===== src/rtl/pwd_pkg.sv =====
// Shared definitions for the password keypad path: per-channel debounce
// states, the default debounce length and the one-hot key encoding that the
// downstream checker FSM also decodes.
package pwd_pkg;

    typedef enum logic [1:0] {
        IDLE  = 2'd0,
        PWAIT = 2'd1,
        DOWN  = 2'd2,
        RWAIT = 2'd3
    } ch_state_t;

    localparam int unsigned DB_CYCLES_DEF = 1_000_000;
    localparam int unsigned CNT_W_DEF     = 20;

    // One-hot key encoding; digit 0 sits on the most significant bit.
    localparam logic [3:0] KEY0 = 4'b1000;
    localparam logic [3:0] KEY1 = 4'b0100;
    localparam logic [3:0] KEY2 = 4'b0010;
    localparam logic [3:0] KEY3 = 4'b0001;

    // Channel i (btn_raw[i]) carries digit 3-i.
    function automatic logic [1:0] ch_to_digit(input logic [1:0] ch);
        return 2'd3 - ch;
    endfunction

    // Binary digit to the one-hot key code.
    function automatic logic [3:0] digit_to_key(input logic [1:0] digit);
        logic [3:0] key;
        case (digit)
            2'd0:    key = KEY0;
            2'd1:    key = KEY1;
            2'd2:    key = KEY2;
            default: key = KEY3;
        endcase
        return key;
    endfunction

endpackage


===== src/rtl/key_debounce_ch.sv =====
// Single-button conditioner: 2-flop synchroniser, debounce counter and a
// four-state press/release FSM. press_evt is a one-cycle strobe that rises
// on the cycle before the FSM enters DOWN, so the top-level register
// captures it at the same edge the channel becomes DOWN.
module key_debounce_ch
    import pwd_pkg::*;
#(
    parameter int unsigned DB_CYCLES = DB_CYCLES_DEF,
    parameter int unsigned CNT_W     = CNT_W_DEF
) (
    input  logic       clk,
    input  logic       rst,
    input  logic       btn_raw,
    output logic       press_evt,
    output logic       busy,
    output logic       level,
    output logic [1:0] state_dbg
);

    localparam logic [CNT_W-1:0] CNT_LAST = CNT_W'(DB_CYCLES - 1);

    logic             sync1;
    logic             sync2;
    ch_state_t        state;
    logic [CNT_W-1:0] cnt;

    // Bring the asynchronous button into the clock domain.
    always_ff @(posedge clk or negedge rst) begin
        if (!rst) begin
            sync1 <= 1'b0;
            sync2 <= 1'b0;
        end else begin
            sync1 <= btn_raw;
            sync2 <= sync1;
        end
    end

    // Debounce FSM; the counter is cleared on every state change so it never wraps.
    always_ff @(posedge clk or negedge rst) begin
        if (!rst) begin
            state <= IDLE;
            cnt   <= '0;
        end else begin
            case (state)
                IDLE: begin
                    if (sync2) begin
                        state <= PWAIT;
                        cnt   <= '0;
                    end
                end
                PWAIT: begin
                    if (!sync2) begin
                        state <= IDLE;
                        cnt   <= '0;
                    end else if (cnt == CNT_LAST) begin
                        state <= DOWN;
                        cnt   <= '0;
                    end else begin
                        cnt <= cnt + CNT_W'(1);
                    end
                end
                DOWN: begin
                    if (!sync2) begin
                        state <= RWAIT;
                        cnt   <= '0;
                    end
                end
                RWAIT: begin
                    if (sync2) begin
                        state <= DOWN;
                        cnt   <= '0;
                    end else if (cnt == CNT_LAST) begin
                        state <= IDLE;
                        cnt   <= '0;
                    end else begin
                        cnt <= cnt + CNT_W'(1);
                    end
                end
                default: begin
                    state <= IDLE;
                    cnt   <= '0;
                end
            endcase
        end
    end

    assign press_evt = (state == PWAIT) && sync2 && (cnt == CNT_LAST);
    assign busy      = (state != IDLE);
    assign level     = (state == DOWN) || (state == RWAIT);
    assign state_dbg = state;

endmodule


===== src/rtl/pwd_key_debounce.sv =====
// Keypad front end: four debounced channels plus a registered accept/encode
// stage. A press is passed on only when it is the sole event and no other
// button is anywhere in its press/release cycle; anything else raises
// multi_err for one cycle instead. ch_state exposes the four channel states
// (channel i in bits [2i+1:2i]) for observation.
module pwd_key_debounce
    import pwd_pkg::*;
#(
    parameter int unsigned DB_CYCLES = DB_CYCLES_DEF,
    parameter int unsigned CNT_W     = CNT_W_DEF
) (
    input  logic       clk,
    input  logic       rst,
    input  logic [3:0] btn_raw,
    output logic [3:0] s,
    output logic       key_valid,
    output logic [1:0] key_code,
    output logic       multi_err,
    output logic [3:0] held,
    output logic [7:0] ch_state
);

    logic [3:0] press_evt;
    logic [3:0] busy;
    logic [3:0] level;
    logic       accept;
    logic [1:0] evt_digit;

    for (genvar i = 0; i < 4; i++) begin : g_ch
        key_debounce_ch #(
            .DB_CYCLES (DB_CYCLES),
            .CNT_W     (CNT_W)
        ) u_ch (
            .clk       (clk),
            .rst       (rst),
            .btn_raw   (btn_raw[i]),
            .press_evt (press_evt[i]),
            .busy      (busy[i]),
            .level     (level[i]),
            .state_dbg (ch_state[2*i +: 2])
        );
    end

    assign held = level;

    // Accept only a lone press event with every other channel idle.
    always_comb begin
        evt_digit = 2'd0;
        for (int i = 0; i < 4; i++) begin
            if (press_evt[i]) evt_digit = ch_to_digit(2'(i));
        end
        accept = (press_evt != 4'd0)
              && ((press_evt & (press_evt - 4'd1)) == 4'd0)
              && ((busy & ~press_evt) == 4'd0);
    end

    // Registered key pulse / error pulse output stage.
    always_ff @(posedge clk or negedge rst) begin
        if (!rst) begin
            s         <= 4'd0;
            key_valid <= 1'b0;
            key_code  <= 2'd0;
            multi_err <= 1'b0;
        end else if (accept) begin
            s         <= digit_to_key(evt_digit);
            key_valid <= 1'b1;
            key_code  <= evt_digit;
            multi_err <= 1'b0;
        end else begin
            s         <= 4'd0;
            key_valid <= 1'b0;
            key_code  <= 2'd0;
            multi_err <= |press_evt;
        end
    end

endmodule


===== config.mk =====
export PLATFORM = ihp-sg13g2
export DESIGN_NAME = pwd_key_debounce
export DESIGN_NICKNAME = d
export VERILOG_FILES = /design/src/rtl/pwd_pkg.sv /design/src/rtl/key_debounce_ch.sv /design/src/rtl/pwd_key_debounce.sv
export SDC_FILE = /design/constraint.sdc
export NUM_CORES = 1
export LEC_CHECK = 0
export BUFFER_PORTS_ARGS = -buffer_cell sg13g2_buf_4
export CAP_MARGIN = 0
export CORE_MARGIN = 18
export CORE_UTILIZATION = 30
export DETAILED_ROUTE_END_ITERATION = 12
export SYNTH_ARGS = -nofsm -noshare
export SYNTH_HDL_FRONTEND = slang
export SYNTH_SLANG_ARGS = --single-unit

===== constraint.sdc =====
create_clock -name clk -period 1.9 [get_ports clk]
set_input_delay 0 -clock clk [delete_from_list [all_inputs] [get_ports clk]]
set_output_delay 0 -clock clk [all_outputs]
set_load 0.01 [all_outputs]

; After elaboration in Yosys (flattened, before gate mapping)
; Index checks and enable logic that the tools add are counted.
[totals]
ramBits = 0
ff_bits = 104
romBits = 0
input_bits = 6
latch_bits = 0
output_inout_bits = 20
mem_count = 0
elab_cells = 158
[op_classes]
div = 0
reduce_logical = 35
eq_ne = 34
add_sub_neg = 5
n_mul = 0
mux = 61
bitwise = 3
shifts = 0
n_lt_le_gt_ge = 0
[op_table]
columns = op, n
row1 = two-way mux 20 bit, 20
row2 = one-hot mux 20 bit (4 select lines), 4
row3 = adder 20 x 1 -> 20 bit (second input constant), 4
row4 = == test 20 bit (second input constant), 4
row5 = two-way mux 2 bit, 29
row6 = one-hot mux 2 bit (4 select lines), 4
row7 = == test 2 bit (second input constant), 9
row8 = AND reduction 4 bit, 4
row9 = != test 3 x 1 -> 1 bit (second input constant), 4
row10 = != test 3 bit (second input constant), 4
row11 = one-hot mux 4 bit (3 select lines), 1
row12 = == test 2 x 1 -> 1 bit (second input constant), 5
row13 = logical AND 1 bit, 10
row14 = zero test 2 bit, 5
row15 = AND 4 bit, 2
row16 = zero test 4 bit, 2
row17 = != test 2 x 1 -> 1 bit (second input constant), 4
row18 = != test 2 bit (second input constant), 4
row19 = AND reduction 2 bit, 4
row20 = nonzero test 2 bit, 4
row21 = logical OR 1 bit, 4
row22 = two-way mux 4 bit, 1
row23 = inverter 4 bit, 1
row24 = nonzero test 4 bit, 1
row25 = other kinds (3), 4

; Longest topological paths before layout
; Gate-level depths: netlist of run 1.
[logic_depth]
word_depth = 10
mapped_depth = 10
depth_no_buf = 6

; Modules after synthesis
; From an unflattened synthesis of run 1, not the netlist that was laid out.
[unflattened]
hier_cells = 670
area_unflattened_um2 = 10333.9
[modules_own_cells]
columns = mod, seq_area_each_um2, n_inst, area_per_inst_um2, cells_each
row1 = key_debounce_ch (g_ch[0].u_ch ...), 1175.7, 3, 2420.2, 159
row2 = key_debounce_ch (g_ch[3].u_ch), 1175.7, 1, 2371.2, 154
row3 = pwd_key_debounce, 391.9, 1, 702.1, 39

; Least setup slack after synthesis of run 1
; OpenSTA, ideal clock, no wires.
[synth_timing]
kind = register -> register
from = reg g_ch[2].u_ch.cnt[10]
to = reg multi_err
stages_incl_launch_ff = 9
period_less_slack_ps = 1408
slack_ps = 492
t_arrival_ps = 1292
n_path_buf = 2
required_ps = 1784
setup_time_ps = 116
path_cell_list = dfrbpq_1 buf_16 nor4_2 nand4_1 nor4_2 a221oi_1 o21ai_1 buf_4 and2_1
[synth_via]
elab_chain_cells = 8
elab_cells_between_ends = 13
cone_classes = add/sub (1) / eq/ne (1) / mux (1) / bitwise (3) / reduce/logical (7)
[synth_rtl]
columns = element, line
row1 = start: declaration, key_debounce_ch.sv:25  ; logic [CNT_W-1:0] cnt;
row2 = start signal: assignment, key_debounce_ch.sv:59  ; cnt <= cnt + CNT_W'(1);
row3 = start signal: assignment, key_debounce_ch.sv:76  ; cnt <= cnt + CNT_W'(1);
row4 = == test 20 bit (*), key_debounce_ch.sv:87  ; assign press_evt = (state == PWAIT) && sync2 && (cnt == CNT_LAST);
row5 = logical AND 1 bit (*), key_debounce_ch.sv:87
row6 = subtractor 4 x 1 -> 4 bit, pwd_key_debounce.sv:53  ; && ((press_evt & (press_evt - 4'd1)) == 4'd0)
row7 = AND 4 bit, pwd_key_debounce.sv:53
row8 = zero test 4 bit, pwd_key_debounce.sv:53
row9 = logical AND 1 bit, pwd_key_debounce.sv:53
row10 = logical AND 1 bit, pwd_key_debounce.sv:54  ; && ((busy & ~press_evt) == 4'd0);
row11 = two-way mux 1 bit (*), pwd_key_debounce.sv:64  ; end else if (accept) begin
row12 = end signal: assignment, pwd_key_debounce.sv:73  ; multi_err <= |press_evt;
row13 = end: declaration, pwd_key_debounce.sv:18  ; output logic multi_err,
; Every way passes the cells marked *; elsewhere a longest branch is shown, timed or not.
; A chain may end at the register's enable or synchronous reset.

; Worst setup path after layout of run 1
[layout_timing]
from = reg g_ch[1].u_ch.cnt[0]
to = reg multi_err
[layout_via]
elab_chain_cells = 8
elab_cells_between_ends = 13
cone_classes = add/sub (1) / eq/ne (1) / mux (1) / bitwise (3) / reduce/logical (7)
[layout_rtl]
columns = element, line
row1 = start: declaration, key_debounce_ch.sv:25
row2 = start signal: assignment, key_debounce_ch.sv:59
row3 = start signal: assignment, key_debounce_ch.sv:76
row4 = == test 20 bit (*), key_debounce_ch.sv:87
row5 = logical AND 1 bit (*), key_debounce_ch.sv:87
row6 = subtractor 4 x 1 -> 4 bit, pwd_key_debounce.sv:53
row7 = AND 4 bit, pwd_key_debounce.sv:53
row8 = zero test 4 bit, pwd_key_debounce.sv:53
row9 = logical AND 1 bit, pwd_key_debounce.sv:53
row10 = logical AND 1 bit, pwd_key_debounce.sv:54
row11 = two-way mux 1 bit (*), pwd_key_debounce.sv:64
; Marks and branches as above.

==> results.toml, run 1 <==
[status]
run_status = "finished, violations left"
violations = "max-fanout violations"

[timing]
max_freq_ghz = 0.598
hold_viol = 0
holdWs_ps = 166
rsz0062_at_grt = "no"
max-slew-margin-rel = 0.838
period_share = 0.880
tightest_slew_ps = 407
setup_violations = 0
tns_ps = 0
drv_slew = 0
fin_skew_ps = 7.46
final.min_clock_period_ps = 1670
drv_fanout = 1

[power_and_ir_drop]
vdd_ir_drop_max_mv = 4.31
leakagePower_nw = 1430
pwr-share-clk = 0.374
p_int_mw = 4.33
switchingPower_mw = 0.759
power_density_nw_per_um2 = 457
p_total_mw = 5.09
pwr-share-comb = 0.033
swShare = 0.149
power_frac_seq = 0.593

[global_routing]
antenna_found_initial = 0
grt_pass1_wl_mm = 26.1
grt_max_degree = 17
grtUsageTotal = 0.0461
grt_pass1_vias = 4308
grt_overflow_total = 0

[clocking]
cts_setup_buffers = 0
cts_tree = "done"
cts_resized = 0
cts_buffers = 17
root_buffer = "buf_8"
cts_buffer_depth = 2
cts_sinks = 104
clock_latency_ps = 300
ctsHoldBuffers = 5
h-tree-depth = 4
clk_pin_slew_ps = 30

[drt]
drt-total-wl_mm = 16.1
ant_nets = 0
drc_errors = 0
dr_wl_metal4_microns = 281
dr_wl_metal3_mm = 7.27
wl_metal2_mm = 8.57
drt_iter0_markers = 168
vias_per_cell = 6.52
first_pass_iters = 4
wl_per_cell_microns = 24.6
vias = 4272

[die]
rows = 48
die_h_microns = 219
die_width_microns = 219
taps = 0
fp.dieArea_sq_um = 48000
start_util = 0.304
core-area_sq_um = 33100
ios = 26

[layout]
n_antenna_cell = 0
syn2layout_area_growth_pct = 10.8
stdcell_count = 655
drive_gt1_frac = 0.0947
final_util = 0.336
fillCellCount = 2106
fin_nets = 655
final_common_cell = "dfrbpq_1"
final_cell_mix = "dfrbpq_1 (104), o21ai_1 (64), nand2_1 (63), nor2_1 (47), a21oi_1 (33)"

[synth]
ys.warnings.count = 1
synth_top_area_share = 0.507
ys_types = 35
netlist_area_sq_um = 10100
synth_top_area_cell = "dfrbpq_1"
synth_area_leaders = "dfrbpq_1 (51%), o21ai_1 (5.8%), nand2_1 (4.5%)"
syn-num-nets = 614
yosysSeqAreaShare = 0.507
synthCells = 608
yosys_register_bits = 104
avgSynthCellArea_sq_um = 16.5

[setup_path]
arrival_ps = 1850
crit_path_start_kind = "flip-flop"
cp.required_ps = 2080
critPathMaxFanout = 6
rrSetupSlack_ps = 230
cp-end-kind = "flip-flop"
critPathKind = "flip-flop to flip-flop"

[place]
gp_congestion = 0.461
numPortBuffers = 25
hpwlAfterDp_mm = 12.0
dp.cells = 625

[min_path]
hold_class = "primary input to flip-flop"

[job]
cap_violations = 0
Yosys cell counts:
| cell | count |
|---|---|
| and3_1 | 8 |
| nand3b_1 | 9 |
| nor4_1 | 9 |
| nand4_1 | 18 |
| nor2b_1 | 3 |
| buf_1 | 30 |
| or3_2 | 3 |
| and4_1 | 6 |
| nor2_1 | 47 |
| a221oi_1 | 3 |
| nand2_1 | 63 |
| o21ai_1 | 64 |
| and2_1 | 13 |
| or2_2 | 5 |
| nand2b_1 | 12 |
| and4_2 | 2 |
| or2_1 | 6 |
| a21oi_1 | 33 |
| dfrbpq_1 | 104 |
| or4_1 | 3 |
| nand3_1 | 25 |
| mux2_1 | 5 |
| xnor2_1 | 17 |
| xor2_1 | 24 |
| buf_2 | 4 |
| a22oi_1 | 4 |
| nor3_2 | 1 |
| buf_16 | 1 |
| or3_1 | 5 |
| buf_4 | 8 |
| nor4_2 | 5 |
| nor2_2 | 1 |
| a21o_1 | 18 |
| nor3_1 | 25 |
| inv_1 | 24 |
registers in the layout, indices dropped and copies added, names as in the netlist:
signal               count
multi_err                1
s                        4
g_ch.u_ch.cnt           80
key_code                 2
g_ch.u_ch.state_dbg      8
key_valid                1
g_ch.u_ch.sync1          4
g_ch.u_ch.sync2          4
power by group through the flow:
stage / Sequential (mW) / Clock (mW) / Combinational, mW
2_1_floorplan: 3.04 / 0 / 0.0915
3_3_place_gp: 3.04 / 0 / 0.158
3_5_place_dp: 3.05 / 0 / 0.161
4_1_cts: 3.02 / 1.94 / 0.169
5_1_grt: 3.02 / 2.02 / 0.185
6_report: 3.02 / 1.90 / 0.166
final timing paths:
kind | start | endpoint | cells after the start
max in group asynchronous | rst | g_ch[2].u_ch.state_dbg[1]$_DFFE_PN0P_ | 5
max | g_ch[1].u_ch.cnt[0]$_DFFE_PN0P_ | multi_err$_DFF_PN0_ | 6
min | btn_raw[1] | g_ch[1].u_ch.sync1$_DFF_PN0_ | 2
min in group asynchronous | rst | g_ch[3].u_ch.cnt[8]$_DFFE_PN0P_ | 2
max reg2reg | g_ch[1].u_ch.cnt[0]$_DFFE_PN0P_ | multi_err$_DFF_PN0_ | 6
min reg2reg | g_ch[1].u_ch.sync1$_DFF_PN0_ | g_ch[1].u_ch.sync2$_DFF_PN0_ | 0
area by class of cell:
class	count	area (sq um)	share of cell area
clock buffers	17	749	0.0673
clock inverters	8	43.5	0.00391
inverters	24	131	0.0117
multi-input cells	437	4410	0.396
flip-flops and latches	104	5090	0.458
repair buffers	65	704	0.0632
per-stage QoR:
stage / cell area, sq um / setup WS [ps]
3_5_place_dp: 10300 / 258
2_1_floorplan: 10100 / 492
5_1_grt: 11100 / 52.3
6_report: 11100 / 228
3_3_place_gp: 10300 / 312
4_1_cts: 11100 / 225
per-layer routing:
| metal | share of wire | track usage |
|---|---|---|
| Metal2 | 0.53 | 0.112 |
| Metal3 | 0.45 | 0.0759 |
| Metal4 | 0.017 | 0.0000919 |
| Metal5 | 0.00037 | 0 |
worst max-delay path, stage by stage, from the launching register on:
cell	delay [ps]
dfrbpq_1	240
nand4_1	280
or2_2	230
nor4_2	230
a221oi_1	140
o21ai_1	270
and2_1	150
kinds of logic (layout without fill, tap and decap cells):
logic type,Yosys count,after routing,share of synthesized area
XOR/XNOR,41,41,0.0592
AND/OR/NAND/NOR,269,269,0.252
buffers and inverters,67,114,0.0543
multiplexers,5,5,0.00902
flip-flops,104,104,0.507
AO/OA/AOI/OAI,122,122,0.119
No activity file was read; power rests on OpenSTA's default activity.
==> run 2, diff against run 1 <==
--- a/config.mk
+++ b/config.mk
@@ -8,8 +8,9 @@
 export BUFFER_PORTS_ARGS = -buffer_cell sg13g2_buf_4
 export CAP_MARGIN = 0
 export CORE_MARGIN = 18
-export CORE_UTILIZATION = 30
+export CORE_UTILIZATION = 61
 export DETAILED_ROUTE_END_ITERATION = 12
+export PLACE_DENSITY = 0.82
 export SYNTH_ARGS = -nofsm -noshare
 export SYNTH_HDL_FRONTEND = slang
 export SYNTH_SLANG_ARGS = --single-unit
==> results.toml, run 2 (synthesized netlist as in run 1, its figures left out) <==
[setup_path]
cpPeakStageDelay_ps = 300
crit_chain = "nand4_1, or2_2, nor4_2, a221oi_1, o21ai_1, and2_1"
cp.required_ps = 2130
cp-end-kind = "flip-flop"
crit_path_start_kind = "flip-flop"
reg2reg_to = "multi_err$_DFF_PN0_"
crit_family = "simple AND/OR/NAND/NOR gates"
arrival_ps = 1930
critical_path_buf_inv_count = 0
critPathKind = "flip-flop to flip-flop"
critical-path-slowest-cell = "nand4_1"
reg2reg_from = "g_ch[1].u_ch.cnt[1]$_DFFE_PN0P_"
worstRegToRegCells = 6
rrSetupSlack_ps = 200
critPathMaxFanout = 6

[status]
violations = "max-fanout violations"
run_status = "finished, violations left"

[clocking]
h-tree-depth = 4
cts_resized = 0
cts_buffers = 17
cts_setup_buffers = 0
cts_buffer_depth = 2
ctsHoldBuffers = 5
cts_sinks = 104
clock_latency_ps = 350
clk_pin_slew_ps = 40
cts_tree = "done"
root_buffer = "buf_4"

[timing]
tns_ps = 0
max-slew-margin-rel = 0.843
drv_fanout = 1
setup_violations = 0
fin_skew_ps = 12.6
drv_slew = 0
max_freq_ghz = 0.590
period_share = 0.892
tightest_slew_ps = 393
hold_viol = 0
final.min_clock_period_ps = 1700
rsz0062_at_grt = "no"

[drt]
vias = 4443
drc_errors = 0
vias_per_cell = 6.81
first_pass_iters = 4
drt-total-wl_mm = 16.0
wl_per_cell_microns = 24.6
drt_iter0_markers = 361
ant_nets = 0

[min_path]
hold_class = "primary input to flip-flop"
hp-start = "btn_raw[3]"
hold_end = "g_ch[3].u_ch.sync1$_DFF_PN0_"
hold_depth = 2

[layout]
fin_nets = 652
n_antenna_cell = 0
syn2layout_area_growth_pct = 6.93
drive_gt1_frac = 0.0905
largest_reg_flops = 80
stdcell_count = 652
regMostFlops = "g_ch.u_ch.cnt"
final_cell_mix = "dfrbpq_1 (104), o21ai_1 (64), nand2_1 (63), nor2_1 (47), a21oi_1 (33)"
final_common_cell = "dfrbpq_1"

[place]
dp.cells = 622
gp_congestion = 0.490
numPortBuffers = 25
hpwlAfterDp_mm = 11.9

[global_routing]
antenna_found_initial = 0
grt_overflow_total = 0
grtUsageTotal = 0.0844
grt_max_degree = 17
grt_pass1_wl_mm = 26.6
grt_pass1_vias = 4363

[power_and_ir_drop]
power_density_nw_per_um2 = 406
vdd_ir_drop_max_mv = 5.16
leakagePower_nw = 380

[die]
rows = 33
die_h_microns = 164
core-area_sq_um = 15900
die_width_microns = 164
ios = 26
taps = 0
fp.dieArea_sq_um = 27000
start_util = 0.631

[job]
cap_violations = 0
## run 2: layout make-up
cell class	count	area (sq um)
clock buffer	17	392
clock inverter	8	43.5
fill	748	5180
inverter	24	131
multi-input combinational	437	4410
sequential	104	5090
timing repair buffer	62	677
## run 2: metal layers
layer / vias up / track usage / routed length, microns / share of wire
Metal1: 2261 / - / - / -
Metal2: 2042 / 0.219 / 8550 / 0.53
Metal3: 138 / 0.127 / 6840 / 0.43
Metal4: 2 / 0.00239 / 645 / 0.040
Metal5: - / 0 / 4 / 0.00025
## run 2: worst max-delay path by stage
| stage | start | endpoint | slack (ps) | depth (start not counted) |
|---|---|---|---|---|
| 2_1_floorplan | g_ch[2].u_ch.cnt[10]$_DFFE_PN0P_ | multi_err$_DFF_PN0_ | 490 | 8 |
| 3_3_place_gp | g_ch[2].u_ch.cnt[1]$_DFFE_PN0P_ | s[0]$_DFF_PN0_ | 320 | 6 |
| 3_5_place_dp | g_ch[1].u_ch.cnt[1]$_DFFE_PN0P_ | multi_err$_DFF_PN0_ | 230 | 6 |
| 4_1_cts | g_ch[1].u_ch.cnt[1]$_DFFE_PN0P_ | multi_err$_DFF_PN0_ | 220 | 6 |
| 5_1_grt | g_ch[0].u_ch.cnt[12]$_DFFE_PN0P_ | s[0]$_DFF_PN0_ | 40 | 6 |
| 6_report | g_ch[1].u_ch.cnt[1]$_DFFE_PN0P_ | multi_err$_DFF_PN0_ | 200 | 6 |
## run 2: per-stage QoR
step                hold slack (ps)  setup WS (ps)  utilization  total power [mW]  instance area [sq um]
global route                   93.8           39.2        0.675              4.48                  10800
global placement               91.7            322        0.643              3.19                  10200
CTS                             109            219        0.675              4.38                  10800
finish                          122            204        0.675              4.36                  10800
detailed placement             91.9            229        0.643              3.20                  10200
floorplan                      32.2            492            -              3.13                  10100
## run 2: worst register-to-register path, stage by stage (launching register included)
cell	delay (ps)
dfrbpq_1	230
nand4_1	300
or2_2	250
nor4_2	240
a221oi_1	160
o21ai_1	270
and2_1	140
## run 2: report_power, final
group	internal, mW	switching (mW)
Sequential	2.99	0.0229
Combinational	0.0584	0.106
Clock	0.649	0.538
Total	3.70	0.667
==> run 3, diff against run 2 <==
--- a/config.mk
+++ b/config.mk
@@ -6,11 +6,11 @@
 export NUM_CORES = 1
 export LEC_CHECK = 0
 export BUFFER_PORTS_ARGS = -buffer_cell sg13g2_buf_4
-export CAP_MARGIN = 0
 export CORE_MARGIN = 18
 export CORE_UTILIZATION = 61
 export DETAILED_ROUTE_END_ITERATION = 12
 export PLACE_DENSITY = 0.82
+export RECOVER_POWER = 100
 export SYNTH_ARGS = -nofsm -noshare
 export SYNTH_HDL_FRONTEND = slang
 export SYNTH_SLANG_ARGS = --single-unit
==> results.toml, run 3 (synthesized netlist as in run 1, its figures left out) <==
[place]
numPortBuffers = 25
dp.cells = 622
hpwlAfterDp_mm = 11.9
gp_congestion = 0.490

[die]
fp.dieArea_sq_um = 27000
ios = 26
die_h_microns = 164
taps = 0
start_util = 0.631
core-area_sq_um = 15900
rows = 33
die_width_microns = 164

[layout]
final_common_cell = "dfrbpq_1"
fillCellCount = 756
syn2layout_area_growth_pct = 6.17
largest_reg_flops = 80
final_cell_mix = "dfrbpq_1 (104), o21ai_1 (64), nand2_1 (63), nor2_1 (48), buf_1 (39)"
regMostFlops = "g_ch.u_ch.cnt"
stdcell_count = 652
fin_nets = 652
n_antenna_cell = 0
drive_gt1_frac = 0.0475

[global_routing]
use_metal2 = 0.219
grtUsageTotal = 0.0844
antenna_found_initial = 0
grt_pass1_wl_mm = 26.6
grt_max_degree = 17
grt_use_metal3 = 0.127
grt_overflow_total = 0
grt_pass1_vias = 4363
grt_busiest_layer = "Metal2"
metal4_usage = 0.00239

[clocking]
cts_sinks = 104
root_buffer = "buf_4"
cts_setup_buffers = 0
cts_tree = "done"
h-tree-depth = 4
cts_buffer_depth = 2
ctsHoldBuffers = 5
cts_resized = 0
clock_latency_ps = 350
clk_pin_slew_ps = 40
cts_buffers = 17

[drt]
wl_per_cell_microns = 24.6
ant_nets = 0
vias = 4476
dr_wl_metal3_mm = 6.85
drt-total-wl_mm = 16.0
drc_errors = 0
drt_iter0_markers = 332
vias_per_cell = 6.87
wl_metal2_mm = 8.39
dr_wl_metal4_microns = 790
first_pass_iters = 4

[setup_path]
crit_start = "g_ch[1].u_ch.cnt[1]$_DFFE_PN0P_"
arrival_ps = 1940
reg2reg_to = "multi_err$_DFF_PN0_"
endpoint = "multi_err$_DFF_PN0_"
cp.required_ps = 2130
cp-end-kind = "flip-flop"
critPathMaxFanout = 6
worstRegToRegCells = 6
reg2reg_from = "g_ch[1].u_ch.cnt[1]$_DFFE_PN0P_"
critPathKind = "flip-flop to flip-flop"
crit_path_start_kind = "flip-flop"
rrSetupSlack_ps = 190

[timing]
hold_viol = 0
tightest_slew_ps = 391
final.min_clock_period_ps = 1710
tns_ps = 0
max-slew-margin-rel = 0.844
fin_skew_ps = 12.1
max_freq_ghz = 0.586
period_share = 0.899
rsz0062_at_grt = "no"
setup_violations = 0
drv_fanout = 1
drv_slew = 0

[status]
violations = "max-fanout violations"
run_status = "finished, violations left"

[min_path]
hold_class = "flip-flop to flip-flop"

[power_and_ir_drop]
pwr-share-comb = 0.037
pwr-share-clk = 0.272
power_density_nw_per_um2 = 408
p_int_mw = 3.69
power_frac_seq = 0.691
vdd_ir_drop_max_mv = 5.16
p_total_mw = 4.36
swShare = 0.152
leakagePower_nw = 379
switchingPower_mw = 0.663

[job]
cap_violations = 0
run 3: changes by cell type in the layout (fill, tap and decap cells not counted), sizes merged:
cell	previous run	this run
dlygate4sd2	0	18
buf	74	56
run 3: metal layers:
metal   vias to the layer above  share of wire
Metal1                     2260              -
Metal4                        2          0.049
Metal3                      149           0.43
Metal2                     2065           0.52
Metal5                        -        0.00025
run 3: power groups by stage:
stage	Sequential, mW	Clock (mW)	Combinational [mW]
6_report	3.01	1.18	0.162
4_1_cts	3.01	1.21	0.165
5_1_grt	3.01	1.28	0.182
3_3_place_gp	3.04	0	0.152
3_5_place_dp	3.04	0	0.157
2_1_floorplan	3.04	0	0.0915
run 3: cell type report:
type | instances | area (sq um) | area share
clock buffers | 17 | 392 | 0.0367
clock inverters | 8 | 43.5 | 0.00408
inverters | 24 | 131 | 0.0122
multi-input cells | 437 | 4390 | 0.411
flip-flops and latches | 104 | 5090 | 0.477
repair buffers | 62 | 626 | 0.0586
run 3: metrics by stage:
| step | setup slack [ps] | hold WS, ps | cell area (sq um) | utilization |
|---|---|---|---|---|
| after global placement | 322 | 91.7 | 10200 | 0.643 |
| after detailed placement | 229 | 91.9 | 10200 | 0.643 |
| final | 192 | 192 | 10700 | 0.670 |
| after CTS | 219 | 109 | 10800 | 0.675 |
| after global routing | 39.2 | 191 | 10700 | 0.670 |
| after floorplan | 492 | 32.2 | 10100 | - |
run 3: how the worst min path moves through the flow:
| stage | startpoint | endpoint | cells past startpoint |
|---|---|---|---|
| 6_report | g_ch[2].u_ch.sync1$_DFF_PN0_ | g_ch[2].u_ch.sync2$_DFF_PN0_ | 0 |
| 5_1_grt | g_ch[2].u_ch.sync1$_DFF_PN0_ | g_ch[2].u_ch.sync2$_DFF_PN0_ | 0 |
| 4_1_cts | btn_raw[3] | g_ch[3].u_ch.sync1$_DFF_PN0_ | 2 |
| 3_5_place_dp | btn_raw[3] | g_ch[3].u_ch.sync1$_DFF_PN0_ | 1 |
| 3_3_place_gp | btn_raw[2] | g_ch[2].u_ch.sync1$_DFF_PN0_ | 1 |
| 2_1_floorplan | btn_raw[0] | g_ch[0].u_ch.sync1$_DFF_PN0_ | 0 |
run 3: critical path, stage by stage (launching register included):
cell	delay [ps]
dfrbpq_1	230
nand4_1	310
or2_2	250
nor4_2	240
a221oi_1	160
o21ai_1	270
and2_1	140
